### src/rtl/pri_dac_pkg.sv
// PRI-triggered DAC playback: shared types and waveform tables.
// Tables map wave_code to sample RAM base address and length.
package pri_dac_pkg;

  typedef enum logic [1:0] {
    IDLE,
    DELAY,
    PLAY,
    FLUSH
  } state_t;

  localparam int TAPER_LEN = 64;
  localparam int TAPER_SH  = 6;

  function automatic logic code_ok(input logic [7:0] c);
    return (c >= 8'h01) && (c <= 8'h07);
  endfunction

  // Lengths are fixed by the waveform set.
  function automatic logic [15:0] wave_len(input logic [7:0] c);
    logic [15:0] r;
    case (c)
      8'h01:   r = 16'd500;
      8'h02:   r = 16'd1300;
      8'h03:   r = 16'd2000;
      8'h04:   r = 16'd24000;
      8'h05:   r = 16'd4000;
      8'h06:   r = 16'd4000;
      8'h07:   r = 16'd10000;
      default: r = 16'd0;
    endcase
    return r;
  endfunction

  // Code 04 ends exactly at the top of the 15-bit space.
  function automatic logic [15:0] wave_base(input logic [7:0] c);
    logic [15:0] r;
    case (c)
      8'h01:   r = 16'd0;
      8'h02:   r = 16'd512;
      8'h03:   r = 16'd2048;
      8'h04:   r = 16'd8768;
      8'h05:   r = 16'd4096;
      8'h06:   r = 16'd16384;
      8'h07:   r = 16'd20480;
      default: r = 16'd0;
    endcase
    return r;
  endfunction

endpackage

### src/rtl/pri_dac_tx_taper.sv
// Linear ramp scaler for burst edges (used with DAC_TAPER_EN).
// out = (sample*k)>>>6, signed, registered; k is 1..64.
module dac_taper
  import pri_dac_pkg::*;
#(
  parameter int DATA_W = 16
) (
  input  logic              clk,
  input  logic              rst_n,
  input  logic              in_valid,
  input  logic [6:0]        in_k,
  input  logic [DATA_W-1:0] in_i,
  input  logic [DATA_W-1:0] in_q,
  output logic              out_valid,
  output logic [DATA_W-1:0] out_i,
  output logic [DATA_W-1:0] out_q
);

  localparam int PW = DATA_W + TAPER_SH;

  logic signed [PW-1:0] k_s;
  logic signed [PW-1:0] p_i;
  logic signed [PW-1:0] p_q;

  assign k_s = PW'($signed({1'b0, in_k}));
  assign p_i = PW'($signed(in_i)) * k_s;
  assign p_q = PW'($signed(in_q)) * k_s;

  // Scaled sample register; bits below the shift are dropped (floor).
  always_ff @(posedge clk) begin
    if (!rst_n) begin
      out_valid <= 1'b0;
      out_i     <= '0;
      out_q     <= '0;
    end else begin
      out_valid <= in_valid;
      out_i     <= in_valid ? p_i[PW-1:TAPER_SH] : '0;
      out_q     <= in_valid ? p_q[PW-1:TAPER_SH] : '0;
    end
  end

endmodule

### src/rtl/pri_dac_tx.sv
// PRI-triggered I/Q waveform playback from sample RAM to DAC.
// Optional edge taper when DAC_TAPER_EN is defined.
module pri_dac_tx
  import pri_dac_pkg::*;
#(
  parameter int DATA_W    = 16,
  parameter int ADDR_W    = 15,
  parameter int PRE_DELAY = 120
) (
  input  logic                clk_100M,
  input  logic                rst_n,
  input  logic                PRI,
  input  logic [7:0]          wave_code,
  output logic [ADDR_W-1:0]   ram_addr,
  output logic                ram_rd,
  input  logic [2*DATA_W-1:0] ram_data,
  output logic [DATA_W-1:0]   dac_i,
  output logic [DATA_W-1:0]   dac_q,
  output logic                dac_valid,
  output logic                tx_gate,
  output logic                busy,
  output logic                err_code,
  output logic                err_overrun
);

  localparam int CNT_W = $clog2(PRE_DELAY + 1);

  state_t            state_q, state_d;
  logic [CNT_W-1:0]  cnt_q, cnt_d;
  logic [15:0]       n_q, n_d;
  logic [ADDR_W-1:0] addr_q, addr_d;
  logic [7:0]        code_q, code_d;
  logic              pri_d;
  logic              pri_edge;
  logic              rd;
  logic              code_bad;
  logic              ovr;
  logic [15:0]       len;
  logic              rd_q;
  logic              s_valid;
  logic [DATA_W-1:0] s_i, s_q;

  assign pri_edge = PRI & ~pri_d;
  assign len      = wave_len(code_q);

  // State and burst counters.
  always_ff @(posedge clk_100M) begin
    if (!rst_n) begin
      state_q     <= IDLE;
      cnt_q       <= '0;
      n_q         <= '0;
      addr_q      <= '0;
      code_q      <= '0;
      pri_d       <= 1'b0;
      err_code    <= 1'b0;
      err_overrun <= 1'b0;
    end else begin
      state_q     <= state_d;
      cnt_q       <= cnt_d;
      n_q         <= n_d;
      addr_q      <= addr_d;
      code_q      <= code_d;
      pri_d       <= PRI;
      err_code    <= code_bad;
      err_overrun <= ovr;
    end
  end

  // Next state, read strobe and error flags.
  always_comb begin
    state_d  = state_q;
    cnt_d    = cnt_q;
    n_d      = n_q;
    addr_d   = addr_q;
    code_d   = code_q;
    rd       = 1'b0;
    code_bad = 1'b0;
    ovr      = 1'b0;
    unique case (state_q)
      IDLE: begin
        if (pri_edge) begin
          code_d = wave_code;
          if (code_ok(wave_code)) begin
            state_d = DELAY;
            cnt_d   = '0;
          end else begin
            code_bad = 1'b1;
          end
        end
      end
      DELAY: begin
        ovr = pri_edge;
        if (cnt_q == CNT_W'(PRE_DELAY - 1)) begin
          state_d = PLAY;
          n_d     = '0;
          addr_d  = ADDR_W'(wave_base(code_q));
        end else begin
          cnt_d = cnt_q + 1'b1;
        end
      end
      PLAY: begin
        ovr = pri_edge;
        rd  = 1'b1;
        if (n_q == len - 16'd1) begin
          state_d = FLUSH;
        end else begin
          n_d    = n_q + 16'd1;
          addr_d = addr_q + 1'b1;
        end
      end
      FLUSH: begin
        ovr     = pri_edge;
        state_d = IDLE;
      end
      default: state_d = IDLE;
    endcase
  end

  assign ram_rd   = rd;
  assign ram_addr = rd ? addr_q : '0;

  // RAM return capture: data is valid the cycle after the read.
  always_ff @(posedge clk_100M) begin
    if (!rst_n) begin
      rd_q    <= 1'b0;
      s_valid <= 1'b0;
      s_i     <= '0;
      s_q     <= '0;
    end else begin
      rd_q    <= rd;
      s_valid <= rd_q;
      s_i     <= rd_q ? ram_data[2*DATA_W-1:DATA_W] : '0;
      s_q     <= rd_q ? ram_data[DATA_W-1:0] : '0;
    end
  end

`ifdef DAC_TAPER_EN
  logic [6:0]  k_rd, k_q, s_k;
  logic [15:0] tail_start;

  assign tail_start = len - 16'(TAPER_LEN);

  // Ramp weight for the sample being read.
  always_comb begin
    k_rd = 7'(TAPER_LEN);
    if (n_q < 16'(TAPER_LEN))
      k_rd = 7'(n_q + 16'd1);
    else if (n_q >= tail_start)
      k_rd = 7'(len - n_q);
  end

  // Weight follows its sample down the read pipeline.
  always_ff @(posedge clk_100M) begin
    if (!rst_n) begin
      k_q <= '0;
      s_k <= '0;
    end else begin
      k_q <= k_rd;
      s_k <= k_q;
    end
  end

  dac_taper #(
    .DATA_W(DATA_W)
  ) u_taper (
    .clk      (clk_100M),
    .rst_n    (rst_n),
    .in_valid (s_valid),
    .in_k     (s_k),
    .in_i     (s_i),
    .in_q     (s_q),
    .out_valid(dac_valid),
    .out_i    (dac_i),
    .out_q    (dac_q)
  );

  assign busy = (state_q != IDLE) | rd_q | s_valid | dac_valid;
`else
  assign dac_valid = s_valid;
  assign dac_i     = s_i;
  assign dac_q     = s_q;
  assign busy      = (state_q != IDLE) | rd_q | dac_valid;
`endif

  assign tx_gate = dac_valid;

endmodule

### config.mk
export PLATFORM = asap7
export DESIGN_NAME = pri_dac_tx
export DESIGN_NICKNAME = d
export VERILOG_FILES = /design/src/rtl/pri_dac_pkg.sv /design/src/rtl/pri_dac_tx_taper.sv /design/src/rtl/pri_dac_tx.sv
export SDC_FILE = /design/constraint.sdc
export NUM_CORES = 1
export LEC_CHECK = 0
export BUFFER_PORTS_ARGS = -buffer_cell BUFx4_ASAP7_75t_R
export CAP_MARGIN = 25
export CORE_MARGIN = 3
export CORE_UTILIZATION = 45
export CORNER = BC
export CTS_CLUSTER_DIAMETER = 8
export DETAILED_ROUTE_END_ITERATION = 16
export PLACE_DENSITY = 0.69
export SYNTH_ARGS = -nofsm -noshare
export SYNTH_HDL_FRONTEND = slang
export SYNTH_HIERARCHICAL = 1
export SYNTH_MINIMUM_KEEP_SIZE = 0
export SYNTH_SLANG_ARGS = --single-unit
### constraint.sdc
# times in ps, capacitances in fF
create_clock -name clk_100M -period 890 [get_ports clk_100M]
set_input_delay 89 -clock clk_100M [delete_from_list [all_inputs] [get_ports clk_100M]]
set_output_delay 89 -clock clk_100M [all_outputs]
set_load 3 [all_outputs]
==> results of run 1 <==
[layer usage]
layer	global-route usage	routed length [microns]	vias to the layer above
M3	0.101	657	311
M4	0.0242	172	36
M7	0	0	-
M2	0.133	656	2633
M6	0	0	0
M5	0.0226	72	0
M1	-	-	1951
[report_power, final]
| part | leakage, nW | internal (W) | switching [W] |
|---|---|---|---|
| clock | 1.95 | 0.0000589 | 0.0000550 |
| sequential | 14.0 | 0.000144 | 0.00000278 |
| combinational | 34.3 | 0.0000145 | 0.0000115 |
[area by class of cell]
type | count | area, sq um | area share
inverters | 86 | 3.76 | 0.0496
clock inverters | 4 | 0.598 | 0.00789
repair buffers | 95 | 9.70 | 0.128
well taps | 86 | 2.51 | 0.0331
clock buffers | 12 | 1.87 | 0.0246
flip-flops and latches | 85 | 24.8 | 0.327
multi-input cells | 313 | 32.6 | 0.430
[sequential cells by signal (all words and copies together) (netlist names)]
register     count
rd_q             1
dac_valid        1
code_q           8
err_overrun      1
cnt_q            7
n_q             16
dac_q           16
err_code         1
dac_i           16
pri_d            1
state_q          2
addr_q          15
[cell usage in the layout, fill, tap and decap left out, types with 16 or more instances in the layout]
cell,synthesis,routed
AND2x2,23,23
DFFHQNx1,85,85
OR3x1,18,18
AND4x1,24,24
INVx1,86,86
AND3x1,69,69
OA211x2,16,16
AO21x1,21,21
BUFx4,1,104
NAND2x1,16,16
[worst max-delay path, delay by kind of cell (launching register included)]
family / cells / cell delay (ps)
flops: 1 / 53
buf+inv: 3 / 166
simple gates: 1 / 66
[how the worst min path moves through the flow]
stage / cells past startpoint / to / slack [ps]
finish: 1 / addr_q[5] / 42
global route: 1 / addr_q[5] / 44
CTS: 1 / addr_q[5] / 42
detailed placement: 1 / addr_q[8] / 42
global placement: 1 / addr_q[8] / 42
floorplan: 1 / addr_q[8] / 40
[metrics by stage]
| stage | setup slack (ps) | power, W | utilization | hold slack (ps) |
|---|---|---|---|---|
| finish | 459 | 0.000287 | 0.552 | 41.8 |
| global route | 441 | 0.000294 | 0.552 | 44.5 |
| CTS | 461 | 0.000289 | 0.552 | 42.2 |
| detailed placement | 516 | 0.000179 | 0.534 | 42.0 |
| global placement | 524 | 0.000179 | 0.534 | 42.0 |
| floorplan | 600 | 0.000171 | - | 39.9 |
[cells by family (layout without fill, tap and decap cells)]
kind of cell	count (synthesis)	after routing	share of synthesized area
flops	85	85	0.389
simple gates	213	213	0.321
compound gates	91	91	0.169
fa+ha+maj	1	1	0.00206
buf+inv	118	197	0.0994
xor+xnor	8	8	0.0201
==> metrics.yaml, run 1 <==
status: "finished clean"
ctsHoldBuffers: 0
cp_cell_sequence: "INVx1 > NAND2x1 > INVx1 > BUFx4"
tritoncts: "done"
critPathLaunch: "state_q[1]"
dieHeight_microns: 17.9
drt_iter0_drc: 150
cp_max_fo: 24
setup_viol: 0
root_buffer: "BUFx4"
dp.final_hpwl_mm: 1.18
rsz0062_at_grt: "false"
hold_path_class: "reg2reg"
syn_inst: 516
clock_latency_ps: 49
stdcell_area_sq_um: 75.8
n_fill_cell: 760
ir_worst_vdd_uv: 1370
min_period_ps: 431
place.gp.congestion: 0.545
leakage_nw: 50.3
cts_resized: 0
maxCapViolations: 0
final_nets: 633
coreArea_sq_um: 137
drt_first_pass_iters: 4
fp-row-count: 43
p_per_area_nw_per_um2: 3790
fin_cells: 681
dieArea_sq_um: 320
finalWirelength_mm: 1.56
cp-start-kind: "flip-flop"
arrival_ps: 342
synth_warnings: 32
r2r_slack_ps: 552
cts_setup_buffers: 0
synth_top_area_frac: 0.389
drive_above_1_share: 0.336
relSlewSlack: 0.493
grt_usage: 0.0575
crit_type: "reg2out"
syn_area_per_cell_sq_um: 0.123
synthTopCellsByArea: "DFFHQNx1 39%, AND3x1 9.5%, INVx1 5.9%"
yosysTopAreaCell: "DFFHQNx1"
grt_max_degree: 90
io_buffers: 95
cts_max_level: 3
async_reset_ff_frac: 0
syn_to_final_growth_pct: 19.0
vias: 4931
drc: 0
synth_most_common_cell: "INVx1"
max_stage_delay_ps: 78
tns_ps: 0
cts_buffers: 9
timing.rr.start: "code_q[1]"
dpl.cell_count: 665
required_ps: 801
cp-end-kind: "output port"
synth-main-ff-cell: "DFFHQNx1"
ff2ff_path_depth: 8
first_global_vias: 4506
placed_area_sq_um: 73.3
start_util: 0.464
ys_seq_area_frac: 0.389
clkTransAtPathRegs_ps: 20
final_antenna_net_count: 0
io_pins: 96
finClkSkew_ps: 3.15
ctsLongestPathBuffers: 2
syn_nets: 559
ys_types: 42
drv_slew: 0
fp.dieW_microns: 17.9
max_freq_ghz: 2.32
grt_overflow: 0
hp-start: "addr_q[5]"
grt_pass1_wl_mm: 2.39
hold_viol_final: 0
diodes: 0
cts_sinks: 85
tightest_slew_ps: 162
worst_path_max_delay_cell: "INVx1"
cp_common_cell: "INVx1"
finalCritPeriodShare: 0.484
timing.rr.end: "addr_q[14]"
synth_common_cells: "86 x INVx1, 85 x DFFHQNx1, 69 x AND3x1"
wl_per_cell_microns: 2.29
synth_seq_cells: 85
crit_end: "ram_rd"
viasPerCell: 7.24
synth_area_sq_um: 63.7
Note: power is estimated with default switching activity, not from simulation.
==> run 2: changes to the inputs <==
--- a/config.mk
+++ b/config.mk
@@ -12,7 +12,7 @@
 export CORNER = BC
 export CTS_CLUSTER_DIAMETER = 8
 export DETAILED_ROUTE_END_ITERATION = 16
-export PLACE_DENSITY = 0.69
+export PLACE_DENSITY = 0.72
 export SYNTH_ARGS = -nofsm -noshare
 export SYNTH_HDL_FRONTEND = slang
 export SYNTH_HIERARCHICAL = 1
==> constraint.sdc (replaced) <==
# times in ps, capacitances in fF
create_clock -name clk_100M -period 389 [get_ports clk_100M]
set_input_delay 38.9 -clock clk_100M [delete_from_list [all_inputs] [get_ports clk_100M]]
set_output_delay 38.9 -clock clk_100M [all_outputs]
set_load 3 [all_outputs]
==> run 2 against run 1 <==
  * Clock skew grew 0.21 ps
  * Cell count grew 2.2%
  * Count of clock-buffer cells in the layout shrank 3
  * Sequential cell count unchanged
  * Via count up 0.91%
  * Largest power group unchanged
==> metrics.yaml, run 2 (synthesis gave the netlist of run 1 again) <==
cp-end-kind: "flip-flop"
min_period_ps: 319
ir_worst_vdd_uv: 2150
fp.dieW_microns: 17.9
timing.rr.end: "addr_q[9]"
tns_ps: 0
clkTransAtPathRegs_ps: 22
cts_sinks: 85
arrival_ps: 367
final_antenna_net_count: 0
finalCritPeriodShare: 0.820
start_util: 0.464
vias: 4976
max_stage_delay_ps: 50
max_freq_ghz: 3.13
finalWirelength_mm: 1.53
hold_path_class: "in2reg"
cts_resized: 0
rsz0062_at_grt: "false"
relSlewSlack: 0.453
ff2ff_path_depth: 8
clock_latency_ps: 50
r2r_slack_ps: 70
worst_path_max_delay_cell: "DFFHQNx1"
setup_viol: 0
coreArea_sq_um: 137
diodes: 0
dieArea_sq_um: 320
root_buffer: "BUFx4"
cts_buffers: 9
final_nets: 648
place.gp.congestion: 0.544
crit_type: "reg2reg"
placed_area_sq_um: 73.6
wl_per_cell_microns: 2.20
routed-wl-m4_microns: 187
cts_setup_buffers: 0
dp.final_hpwl_mm: 1.16
drive_above_1_share: 0.352
hp-start: "ram_data[6]"
leakage_nw: 50.4
cp_cell_sequence: "AND5x2 > OA211x2 > XNOR2x2 > AND5x1 > AND4x2 > AO21x2 > NAND2x1 > AO32x1"
timing.rr.start: "code_q[7]"
maxCapViolations: 0
fp-row-count: 43
hold_end: "dac_q[6]"
ctsLongestPathBuffers: 2
io_buffers: 95
io_pins: 96
wl_m2_microns: 648
syn_to_final_growth_pct: 19.5
p_per_area_nw_per_um2: 7930
grt_pass1_wl_mm: 2.34
tightest_slew_ps: 175
layout_commonest_cell: "BUFx4"
drt_first_pass_iters: 4
grt_overflow: 0
drt_iter0_drc: 142
viasPerCell: 7.15
stdcell_area_sq_um: 76.1
hold_viol_final: 0
cp-start-kind: "flip-flop"
routed-wl-m3_microns: 634
finClkSkew_ps: 3.35
status: "finished clean"
dieHeight_microns: 17.9
cp_max_fo: 26
grt_usage: 0.0565
drc: 0
first_global_vias: 4397
final_cell_mix: "104 x BUFx4, 86 x INVx1, 85 x DFFHQNx1, 69 x AND3x1, 24 x AND4x1"
grt_max_degree: 89
tritoncts: "done"
cts_max_level: 3
ctsHoldBuffers: 0
required_ps: 437
holdPathStages: 2
drv_slew: 0
run 2: cell count changes in the layout (fill, tap and decap cells not counted), sizes merged:
cell	delta
CKINVDC	-1
BUF	+12
INV	+4
run 2: report_power, final:
group	leakage (nW)	internal [W]	switching, W
Clock	1.26	0.0000705	0.000134
Combinational	35.2	0.0000359	0.0000279
Sequential	14.0	0.000330	0.00000515
run 2: routing by layer:
metal,vias to the layer above,part of all wire,global-route usage
M4,51,0.12,0.0243
M6,0,0.00065,0
M7,-,0,0
M2,2607,0.42,0.136
M1,1981,-,-
M5,2,0.040,0.0197
M3,335,0.41,0.0963
run 2: metrics by stage:
stage               total power, W  instances  setup WS [ps]   util  hold slack [ps]
finish                    0.000603        696           69.9  0.554             3.83
global route              0.000619        696           56.0  0.554            0.361
CTS                       0.000603        684           71.5  0.548             1.74
detailed placement        0.000410        668           68.2  0.536             42.3
global placement          0.000409        668           70.9  0.536             41.6
floorplan                 0.000392        516           98.9      -             39.5
run 2: critical path, delay by kind of cell (launching register included):
kind / cells / cell delay [ps]
XOR/XNOR: 1 / 21
AND/OR/NAND/NOR: 4 / 132
flip-flops: 1 / 50
AO/OA/AOI/OAI: 3 / 112
run 2: worst max-delay path by stage:
stage,startpoint,slack [ps],to
finish,code_q[7],70,addr_q[9]
detailed placement,code_q[7],68,addr_q[14]
global placement,code_q[7],71,addr_q[14]
floorplan,code_q[7],99,addr_q[12]
CTS,code_q[7],71,addr_q[9]
global route,code_q[7],56,addr_q[9]
run 2: final cells by class:
class / count / area (sq um)
inverter: 86 / 3.76
tap: 86 / 2.51
sequential: 85 / 24.8
multi-input combinational: 313 / 32.6
fill: 716 / 61.2
clock buffer: 9 / 0.919
clock inverter: 7 / 0.714
timing repair buffer: 110 / 10.8
==> run 3: changes to the inputs <==
--- a/config.mk
+++ b/config.mk
@@ -5,6 +5,7 @@
 export SDC_FILE = /design/constraint.sdc
 export NUM_CORES = 1
 export LEC_CHECK = 0
+export ABC_AREA = 1
 export BUFFER_PORTS_ARGS = -buffer_cell BUFx4_ASAP7_75t_R
 export CAP_MARGIN = 25
 export CORE_MARGIN = 3
@@ -12,7 +13,7 @@
 export CORNER = BC
 export CTS_CLUSTER_DIAMETER = 8
 export DETAILED_ROUTE_END_ITERATION = 16
-export PLACE_DENSITY = 0.72
+export PLACE_DENSITY = 0.71
 export SYNTH_ARGS = -nofsm -noshare
 export SYNTH_HDL_FRONTEND = slang
 export SYNTH_HIERARCHICAL = 1
==> constraint.sdc (replaced) <==
# times in ps, capacitances in fF
create_clock -name clk_100M -period 292 [get_ports clk_100M]
set_input_delay 29.2 -clock clk_100M [delete_from_list [all_inputs] [get_ports clk_100M]]
set_output_delay 29.2 -clock clk_100M [all_outputs]
set_load 3 [all_outputs]
==> run 3 against run 2 <==
  * Sequential cell count is the same
  * Critical path depth grew 6
  * Global-route usage about the same
  * Clock skew up 0.54 ps
  * First-iteration DRC count fell by 46%
  * Wire length is 7.7% higher
  * Combinational power rose by 72%
  * Register-to-register slack worse by 57 ps
  * Hold slack better by 0.75 ps
  * Core utilization up 1.7 points
  * Die area is 9.8% higher
  * Non-clock buffer count up 37
  * Critical endpoint is now n_q[13]
==> metrics.yaml, run 3 <==
async_reset_ff_frac: 0
yosysTopAreaCell: "DFFHQNx1"
ys_seq_area_frac: 0.339
setup_viol: 0
cp_common_cell: "NAND2x1"
fp.dieW_microns: 18.8
finalWirelength_mm: 1.65
drt_iter0_drc: 77
cp_max_fo: 12
final_cell_mix: "104 x BUFx4, 100 x INVx1, 84 x DFFHQNx1, 71 x AND3x1, 67 x NAND2x1"
max_freq_ghz: 3.59
drc: 0
relSlewSlack: 0.507
synth_most_common_cell: "INVx1"
syn_to_final_growth_pct: 23.0
ctsLongestPathBuffers: 2
drv_slew: 0
grt_max_degree: 49
required_ps: 329
viasPerCell: 6.43
synth_top_area_frac: 0.339
synthTopCellsByArea: "DFFHQNx1 34%, NAND3x1 9.4%, AND3x1 8.5%"
synth_area_sq_um: 73.2
tns_ps: 0
placed_area_sq_um: 84.7
fin_cells: 837
grt_overflow: 0
worst_path_max_delay_cell: "DFFHQNx2"
synth-main-ff-cell: "DFFHQNx1"
stdcell_area_sq_um: 90.1
synth_seq_cells: 85
hold_path_class: "in2reg"
finClkSkew_ps: 3.89
cp-start-kind: "flip-flop"
min_period_ps: 279
status: "finished clean"
io_pins: 96
grt_usage: 0.0568
start_util: 0.464
synth_common_cells: "101 x INVx1, 85 x DFFHQNx1, 71 x AND3x1"
cp_cell_sequence: "NOR2x2 > INVx2 > NOR2x1 > OAI21x1 > AND3x1 > NAND2x1 > NAND2x1 > NOR2x1 > NAND2x1 > OAI21x1 > NAND2x2 > BUFx4f > NAND2x1 > AOI21x1"
clkTransAtPathRegs_ps: 23
rsz0062_at_grt: "false"
max_stage_delay_ps: 56
cts_sinks: 85
p_per_area_nw_per_um2: 9420
grt_pass1_wl_mm: 2.56
final_antenna_net_count: 0
drive_above_1_share: 0.309
drt_first_pass_iters: 4
syn_inst: 611
final_nets: 783
cts_buffers: 9
hold_viol_final: 0
cts_max_level: 3
dp.final_hpwl_mm: 1.30
leakage_nw: 59.5
ir_worst_vdd_uv: 3080
tightest_slew_ps: 158
io_buffers: 95
clock_latency_ps: 50
arrival_ps: 316
vias: 5386
coreArea_sq_um: 158
place.gp.congestion: 0.560
dpl.cell_count: 783
fp-row-count: 46
synth_warnings: 32
syn_nets: 654
wl_per_cell_microns: 1.97
diodes: 0
layout_commonest_cell: "BUFx4"
crit_type: "reg2reg"
root_buffer: "BUFx4"
dieHeight_microns: 18.8
cp-end-kind: "flip-flop"
syn_area_per_cell_sq_um: 0.120
ys_types: 26
maxCapViolations: 0
finalCritPeriodShare: 0.955
tritoncts: "done"
first_global_vias: 5158
dieArea_sq_um: 352
## run 3: cell types whose count changed in the layout (fill, tap and decap cells not counted), moves of 11 or more
cell	change
BUFx2	+21
AOI21x1	+43
OR2x2	-11
INVx1	+14
BUFx3	+12
AND5x1	-12
OR3x1	-16
AND4x1	-23
NAND2x1	+51
NOR2x1	+41
AO32x1	-11
NAND3x1	+42
## run 3: cell type report
type | instances | area (sq um)
clock inverters | 6 | 1.06
well taps | 92 | 2.68
repair buffers | 147 | 14.0
fillers | 783 | 67.5
flip-flops and latches | 85 | 24.8
multi-input cells | 394 | 41.8
clock buffers | 10 | 1.15
inverters | 103 | 4.55
## run 3: worst paths after layout
path         depth (start not counted)  slack, ps         start        end
max                                 14         13     code_q[1]    n_q[13]
min reg2reg                          1         38          rd_q  dac_valid
min                                  3          5  ram_data[24]   dac_i[8]
max reg2reg                         14         13     code_q[1]    n_q[13]
## run 3: what timing repair did
action,CTS,global route
resized for setup,0,8
setup buffers,0,5
hold buffers,33,0
endpoints found under the setup margin,0,29
hold endpoints to repair,33,0
## run 3: routing by layer
metal  GRT usage  wire length [microns]  vias up
M1             -                      -     2207
M2         0.116                    594     2869
M3         0.115                    810      234
M4        0.0206                    139       76
M5        0.0237                    106        0
M6             0                      0        0
M7             0                      0        -
## run 3: report_power, final
| part | switching, W | leakage [nW] | total [W] | internal (W) |
|---|---|---|---|---|
| logic | 0.0000564 | 44.0 | 0.000110 | 0.0000541 |
| registers | 0.00000472 | 14.0 | 0.000444 | 0.000439 |
| clock network | 0.000179 | 1.43 | 0.000294 | 0.000116 |
## run 3: logic make-up (layout without fill, tap and decap cells)
family,count (synthesis),count (layout),share of synthesized area
flops,85,85,0.339
simple gates,283,283,0.394
xor+xnor,10,10,0.0219
buf+inv,132,266,0.0930
compound gates,101,101,0.153
## run 3: critical path: cells and delay by family (launching register included)
family	cells	cell delay, ps
AOI/OAI and AO/OA	3	44
buffers and inverters	2	35
and+or+nand+nor	9	123
DFF	1	56
## run 3: through the flow
step            util  power, W  hold WS [ps]  setup slack (ps)
6_report       0.571  0.000849          4.58              13.2
5_1_grt        0.571  0.000872          1.48             0.380
4_1_cts        0.566  0.000848          2.88              6.18
3_5_place_dp   0.537  0.000557          37.9              7.59
3_3_place_gp   0.537  0.000556          36.4              12.7
2_1_floorplan      -  0.000531          29.8              16.6
